--- config.mk ---
export PLATFORM = asap7
export DESIGN_NAME = mealy_frame_rx
export DESIGN_NICKNAME = d
export VERILOG_FILES = /design/src/rtl/mealy_frame_rx.sv
export SDC_FILE = /design/constraint.sdc
export NUM_CORES = 1
export LEC_CHECK = 0
export BUFFER_PORTS_ARGS = -buffer_cell BUFx4_ASAP7_75t_R
export CORE_MARGIN = 1.2
export CORE_UTILIZATION = 31
export CORNER = BC
export CTS_BUF_LIST = BUFx16f_ASAP7_75t_R
export CTS_CLUSTER_DIAMETER = 20
export CTS_CLUSTER_SIZE = 25
export DETAILED_ROUTE_END_ITERATION = 10
export MAX_ROUTING_LAYER = M5
export PLACE_DENSITY = 0.63
export SLEW_MARGIN = 20
export SYNTH_ARGS = -nofsm -noshare
export SYNTH_HDL_FRONTEND = slang
export SYNTH_SLANG_ARGS = --single-unit
--- constraint.sdc ---
# times in ps, capacitances in fF
create_clock -name C -period 160 [get_ports C]
set_input_delay 16 -clock C [delete_from_list [all_inputs] [get_ports C]]
set_output_delay 16 -clock C [all_outputs]
set_load 0.5 [all_outputs]
--- src/rtl/mealy_frame_rx.sv ---
// -----------------------------------------------------------------------------
// mealy_frame_rx
//   Parametrised Mealy serial frame receiver. While the strobe S is high, one
//   data bit D per clock is shifted into a WIDTH-bit word. The cycle in which S
//   returns low terminates the frame: R pulses for that one cycle together with
//   the trailer bit Y (= D) and an error flag, while Word/Len already hold the
//   complete payload. Frames longer than WIDTH park in OVF and discard bits.
//
// Parameters
//   WIDTH     : maximum payload bits per frame (2..32)
//   MIN_LEN   : minimum legal payload length (1..WIDTH)
//   LSB_FIRST : 0 = first bit ends up at the MSB of a full frame,
//               1 = first bit lands in Word[0]
//
// Ports
//   C      in   clock, rising edge
//   aR     in   asynchronous active-high reset
//   S      in   frame strobe
//   D      in   serial data
//   R      out  frame done (Mealy, terminating cycle only)
//   Y      out  trailer bit, D in the terminating cycle, else 0
//   Err    out  frame error, meaningful while R is high
//   Word   out  received payload (registered)
//   Len    out  number of bits received (registered, saturates at WIDTH)
//   StateQ out  current state code (IDLE=0, RECV=1, OVF=2)
// -----------------------------------------------------------------------------
module mealy_frame_rx #(
  parameter int WIDTH     = 8,
  parameter int MIN_LEN   = 1,
  parameter bit LSB_FIRST = 1'b0,
  localparam int LW       = $clog2(WIDTH + 1)
) (
  input  logic             C,
  input  logic             aR,
  input  logic             S,
  input  logic             D,
  output logic             R,
  output logic             Y,
  output logic             Err,
  output logic [WIDTH-1:0] Word,
  output logic [LW-1:0]    Len,
  output logic [1:0]       StateQ
);

  typedef enum logic [1:0] {
    IDLE = 2'd0,
    RECV = 2'd1,
    OVF  = 2'd2
  } state_t;

  state_t             state_q, state_d;
  logic [WIDTH-1:0]   word_q,  word_d;
  logic [LW-1:0]      len_q,   len_d;
  logic               r_s, y_s, err_s;

  // Insert one bit into the word according to the shift mode. In LSB-first mode
  // the bit goes to position len; upper bits were zeroed at frame start.
  function automatic logic [WIDTH-1:0] shift_in(input logic [WIDTH-1:0] word,
                                                input logic [LW-1:0]    len,
                                                input logic             bit_in);
    logic [WIDTH-1:0] res;
    res = word;
    if (LSB_FIRST) begin
      for (int i = 0; i < WIDTH; i++) begin
        if (len == LW'(i)) begin
          res[i] = bit_in;
        end else begin
          res[i] = word[i];
        end
      end
    end else begin
      res = {word[WIDTH-2:0], bit_in};
    end
    return res;
  endfunction

  // Next-state, datapath update and Mealy outputs.
  always_comb begin
    state_d = state_q;
    word_d  = word_q;
    len_d   = len_q;
    r_s     = 1'b0;
    y_s     = 1'b0;
    err_s   = 1'b0;
    case (state_q)
      IDLE: begin
        if (S) begin
          // First bit always lands in bit 0, for both shift modes.
          word_d    = {WIDTH{1'b0}};
          word_d[0] = D;
          len_d     = LW'(1);
          state_d   = RECV;
        end else begin
          state_d = IDLE;
        end
      end
      RECV: begin
        if (S) begin
          if (len_q < LW'(WIDTH)) begin
            word_d  = shift_in(word_q, len_q, D);
            len_d   = len_q + LW'(1);
            state_d = RECV;
          end else begin
            // Word is full: keep it and swallow the rest of the frame.
            state_d = OVF;
          end
        end else begin
          r_s     = 1'b1;
          y_s     = D;
          err_s   = (len_q < LW'(MIN_LEN));
          state_d = IDLE;
        end
      end
      OVF: begin
        if (S) begin
          state_d = OVF;
        end else begin
          r_s     = 1'b1;
          y_s     = D;
          err_s   = 1'b1;
          state_d = IDLE;
        end
      end
      default: begin
        // Unused code 3: outputs quiet, fall back to IDLE.
        state_d = IDLE;
      end
    endcase
  end

  // State and payload registers with asynchronous reset.
  always_ff @(posedge C or posedge aR) begin
    if (aR) begin
      state_q <= IDLE;
      word_q  <= {WIDTH{1'b0}};
      len_q   <= {LW{1'b0}};
    end else begin
      state_q <= state_d;
      word_q  <= word_d;
      len_q   <= len_d;
    end
  end

  assign R      = r_s;
  assign Y      = y_s;
  assign Err    = err_s;
  assign Word   = word_q;
  assign Len    = len_q;
  assign StateQ = state_q;

endmodule

==> run summary, run 1 <==
Row count: 21
Critical path origin: StateQ[0]
H-tree depth: 1
Crit path DAT: 148 ps
Place WS: 10.12 ps
Worst VDD drop: 22.67 mV
Count of unique library cells instantiated by Yosys: 21
Hold Startpoint: S
Hold WS: 6.955 ps
Simple-Gate Fraction of Synth Area: 17.39%
Final Wtd Congestion: 0.4899
Number of global-route vias before repair: 820
Nets: 125
Slowest cell on crit path: DFFASRHQNx1
CP Capture Type: output port
Clock Skew: 0.8400 ps
Worst-path clk slew: 7 ps
Final setup viols: 1
Largest family of logic cells by synthesized area: compound AO/OA/AOI/OAI gates
Routed vias/inst: 5.191
WL M2: 90 um
Port Buf Inserts: 20
Die area: 69.01 um2
Mapped Cells: 74
Antenna-violating nets left: 0
# IOs: 21
Total GRT Usage: 5.901%
Status: finished, violations left
Slew Viols, Final: 0
XOR/XNOR Fraction of Synth Area: 0%
CP max FO: 4
CTS Buffer Depth: 2
Adder-cell share of the synthesized area: 0%
Compound-gate portion of the synthesized area: 19.41%
RR Startpoint: StateQ[1]
Dpl cells: 151
RSZ-0062 raised after global routing: yes
Wire per inst: 1.414 um
Largest net degree at the start of global routing: 15
Crit-path leading delay family: flip-flops
Synthesized area per cell: 0.1462 um2
Critical path class: reg -> out
Failing checks: negative setup slack
LEAKAGE: 9.179 nW
Area delta synth->final: 51.62%
Worst Max-Slew Pin Slew: 87.18 ps
MaxCap Viol Count: 0
WL M4: 19 um
Iteration count of the initial detailed-routing pass: 2
Initial Utilization: 32.72%
Total power: 0.0005440 W
Worst Hold Class: in -> reg
Routed WL: 229 um
Worst skew pair latency: 27 ps
Vias: 841
Critical path, cell by cell: BUFx3 -> AND2x4 -> OA211x2 -> BUFx6f
First-pass GRT wire length: 385 um
Starting DRT DRC Count: 34
Hpwl dp: 175.1 um
Share of layout cells above drive strength 1: 45.00%
CTS root buffer: BUFx16f
FMAX: 6.115 GHz
Gr ovfl total: 0
Crit path buf inv count: 2
Final min period: 163.5 ps
CTS tree: done
Antenna cells: 0
Worst EP required: 144 ps
Power Dens Cells: 33,170 nW/um2
Die Width: 8.307 um
Core ar.: 33.07 um2
Final worst-path cycle share: 102.2%
WL M3: 110 um
Mapped cell area: 10.82 um2
Max incr delay on CP: 49 ps
Setup WS post-layout: -3.544 ps
Seq/Total Area, Yosys: 49.06%
Cell Count, Final, Fillers Out: 162
TritonCTS buffer count: 3
Detailed-route DRC error count: 0
Synthesized flop and latch total: 14
Die Y: 8.307 um
Crit start category: register
# clock sinks: 14
Highest routed layer: M5
Hold Fails Final Rpt: 0
YS warnings: 1
Relative slew slack: 72.76%
==> routing by layer <==
layer / track usage [%] / up-vias
M3: 9.150 / 51
M6: - / 0
M4: 2.358 / 12
M1: - / 324
M5: 1.066 / 0
M2: 9.482 / 454
M7: - / -
==> cell type report <==
type	count	area, um2
inverters	17	0.8019
clock inverters	1	0.05832
well taps	42	1.225
flip-flops and latches	14	5.307
repair buffers	34	3.397
fillers	166	16.66
tie cells	14	0.6124
multi-input cells	37	4.039
clock buffers	3	0.9623
==> cells in the final DEF (no fill, tap or decap), drive strengths merged <==
cell,n
BUF,37
INV,18
DFFASRHQN,14
TIEHI,14
OAI22,6
OA21,5
AND4,5
OR2,3
AO21,3
AND3,3
OA211,2
OR4,2
NOR2,2
OR3,2
AND2,2
OA31,1
AND5,1
==> cell families (layout without fill, tap and decap cells) <==
| family | after synthesis | count (layout) |
|---|---|---|
| compound gates | 17 | 17 |
| buf+inv | 22 | 55 |
| flops | 14 | 14 |
| other cells | 1 | 14 |
| simple gates | 20 | 20 |
==> state kept, by name, summed over array words and instances, names as in the netlist <==
name and flops:
Len 4, StateQ 2, Word 8
==> worst reg2reg max path, stage delays in order (launching register included) <==
cell and delay [ps]:
DFFASRHQNx1 45, BUFx3 19, INVx3 6, BUFx3 15, OR4x1 41, OAI22x1 19
==> worst paths after layout <==
check / to / cells after the start / slack (ps)
worst min-delay path: StateQ[1] / 2 / 7
worst min register to register: Word[5] / 1 / 39
worst max-delay path: Y / 4 / -4
max in group asynchronous: Len[1] / 2 / 132
min in group asynchronous: Word[0] / 2 / 14
worst max register to register: Len[3] / 5 / 0.8
==> where the power goes <==
part / leakage, nW / switching [W] / internal (W) / total (W)
Combinational: 6.67 / 0.0000699 / 0.0000990 / 0.000169
Sequential: 1.50 / 0.0000200 / 0.000122 / 0.000142
Clock: 1.01 / 0.0000600 / 0.000173 / 0.000233
==> synthesized netlist by cell type <==
library cell  instances  area (um2)
OA21x2                5      0.5103
AND2x2                2      0.1750
INVx1                15      0.6561
DFFASRHQNx1          14       5.307
OAI22x1               6      0.8748
BUFx6f                2      0.2916
AND4x1                5      0.5103
OR2x2                 3      0.2624
OA211x2               2      0.2333
OR4x1                 2      0.2041
AND3x1                3      0.2624
AO21x1                3      0.2624
AND5x1                1      0.1166
OR3x1                 2      0.1750
TIEHIx1               1     0.04374
INVx2                 2      0.1166
BUFx3                 1     0.08748
BUFx2                 1     0.07290
NOR2x1                2      0.1750
OA31x2                1      0.2187
BUFx12f               1      0.2624
==> what timing repair did <==
| item | in CTS | in global routing |
|---|---|---|
| pin swaps | 6 | 5 |
| gates resized for setup | 8 | 1 |
| hold buffers | 0 | 0 |
| endpoints found under the setup margin | 3 | 9 |
| setup buffers | 4 | 3 |
==> through the flow <==
step	area (um2)	setup TNS [ps]	util [%]
5_1_grt	16.40	-30.32	49.60
3_3_place_gp	14.55	0	44.00
6_report	16.40	-3.544	49.60
2_1_floorplan	11.39	0	-
3_5_place_dp	14.55	0	44.00
4_1_cts	16.11	-7.959	48.72
No activity file was read; power rests on OpenSTA's default activity.
==> run 2, diff against run 1 <==
- ABC_AREA: unset -> 1
- PLACE_DENSITY: 0.63 -> 0.62
==> run summary, run 2 <==
Status: complete, no violations
Power Dens Cells: 34,700 nW/um2
Total GRT Usage: 5.138%
MaxCap Viol Count: 0
Mapped cell area: 11.87 um2
Die Width: 8.587 um
Hold Startpoint: S
Area delta synth->final: 45.09%
Compound-gate portion of the synthesized area: 13.02%
Core ar.: 36.25 um2
Synth top area share: 44.72%
Number of flip-flops under the largest register name: 8
Antenna cells: 0
LEAKAGE: 9.330 nW
# IOs: 21
CP Capture Type: output port
Final worst-path cycle share: 96.36%
Reg2Reg Depth: 6
RSZ-0062 raised after global routing: no
Row count: 22
TNS Setup: 0 ps
Iteration count of the initial detailed-routing pass: 2
Final setup viols: 0
Post-synth top cells: INVx1 (18), DFFASRHQNx1 (14), NAND2x1 (12)
TritonCTS buffer count: 3
Final min period: 154.2 ps
Routed vias/inst: 4.541
Worst Max-Slew Pin Slew: 85.87 ps
Gr ovfl total: 0
Die area: 73.74 um2
H-tree depth: 1
Simple-Gate Fraction of Synth Area: 29.36%
Most used flip-flop cell after synthesis: DFFASRHQNx1
Critical path origin: Len[3]
Die Y: 8.587 um
Most frequent cell after synthesis: INVx1
Crit-path leading delay family: flip-flops
Count of unique library cells instantiated by Yosys: 19
CTS root buffer: BUFx16f
Slew Viols, Final: 0
Clock Skew: 0.9358 ps
Synth area leaders: DFFASRHQNx1 (45%), OAI21x1 (9.8%), NAND2x1 (8.8%), NAND2x2 (8.6%), INVx1 (6.6%)
Post-synth ARST share: 100.0%
Worst-path clk slew: 7 ps
Max incr delay on CP: 52 ps
Largest net degree at the start of global routing: 15
Routed WL: 204 um
Adder-cell share of the synthesized area: 0%
Starting DRT DRC Count: 7
CTS tree: done
Worst EP required: 144 ps
XOR/XNOR Fraction of Synth Area: 1.351%
Worst Hold Class: in -> reg
Synthesized flop and latch total: 14
Cell Count, Final, Fillers Out: 172
Port Buf Inserts: 20
Crit path buf inv count: 1
Synthesized area per cell: 0.1396 um2
Vias: 781
CTS Buffer Depth: 2
Critical path class: reg -> out
Wire per inst: 1.186 um
First-pass GRT wire length: 381 um
Crit start category: register
Share of layout cells above drive strength 1: 37.50%
Initial Utilization: 32.74%
Crit path DAT: 138 ps
WL M4: 19 um
Nets: 133
Seq/Total Area, Yosys: 44.72%
Detailed-route DRC error count: 0
# clock sinks: 14
Slowest cell on crit path: DFFASRHQNx1
Antenna-violating nets left: 0
Filler cells: 198
Worst skew pair latency: 27 ps
Commonest non-fill, non-tap cell in the layout: BUFx4
RR Startpoint: StateQ[1]
Hold path endpoint: StateQ[1]
Hold Fails Final Rpt: 0
Hpwl dp: 172.4 um
CP max FO: 4
Worst VDD drop: 11.27 mV
R2R Setup Slk: 9 ps
Hold depth: 2
R2R Path End: Word[7]
Relative slew slack: 73.17%
Final Wtd Congestion: 0.5020
FMAX: 6.486 GHz
WL M2: 81 um
Number of global-route vias before repair: 830
Largest family of logic cells by synthesized area: simple AND/OR/NAND/NOR gates
Most frequent cells in the layout: BUFx4 (19), INVx1 (18), DFFASRHQNx1 (14), TIEHIx1 (14), NAND2x1 (12)
Yosys top cell by area: DFFASRHQNx1
WL M3: 96 um
YS warnings: 1
Mapped Cells: 85
Dpl cells: 163
Critical path, cell by cell: AND2x2 -> AOI22x1 -> NOR2x1 -> BUFx4f
[run 2: logic make-up after synthesis]
group           after synthesis
simple gates                 33
other cells                   1
flops                        14
xor+xnor                      1
buf+inv                      23
compound gates               13
[run 2: area by class of cell]
type	count	area, um2	share of cell area (%)
Sequential cell	14	5.307	30.82
Multi-Input combinational cell	47	5.190	30.14
Timing Repair Buffer	28	2.814	16.34
Tap cell	44	1.283	7.451
Inverter	21	0.9914	5.758
Clock buffer	3	0.9623	5.588
Tie cell	14	0.6124	3.556
Clock inverter	1	0.05832	0.3387
[run 2: power by group]
group	internal, W	switching [W]	total (W)	leakage [nW]
clock network	0.000173	0.0000593	0.000232	1.01
registers	0.000125	0.0000196	0.000145	1.49
logic	0.000109	0.000112	0.000221	6.83
[run 2: how the worst max path moves through the flow]
stage | to | depth (start not counted)
4_1_cts | Err | 4
6_report | Err | 4
2_1_floorplan | Word[5] | 6
3_3_place_gp | Err | 4
3_5_place_dp | Err | 4
5_1_grt | Err | 4
[run 2: timing repair]
action,4_1_cts,5_1_grt
setup endpoints to repair,3,1
setup buffers,2,3
resized for setup,0,1
hold buffers,0,0
pin swaps,0,3
[run 2: metal layers]
metal | share of wire [%] | GRT usage (%) | vias up
M5 | 3.4 | 1.248 | 0
M6 | 0 | - | 0
M3 | 47 | 7.313 | 39
M4 | 9.3 | 2.015 | 13
M1 | - | - | 319
M2 | 40 | 8.712 | 410
M7 | 0 | - | -
[run 2: per-stage QoR]
| step | utilization (%) | power, W | area (um2) | setup slack [ps] | hold WS [ps] |
|---|---|---|---|---|---|
| floorplan | - | 0.0002875 | 12.44 | 9.031 | 15.33 |
| global placement | 43.44 | 0.0003522 | 15.75 | 12.29 | 35.49 |
| detailed placement | 43.44 | 0.0003538 | 15.75 | 11.65 | 35.91 |
| CTS | 46.74 | 0.0005906 | 16.94 | 1.695 | 6.724 |
| global route | 47.51 | 0.0006218 | 17.22 | 0.5091 | 6.480 |
| finish | 47.51 | 0.0005975 | 17.22 | 5.829 | 6.939 |
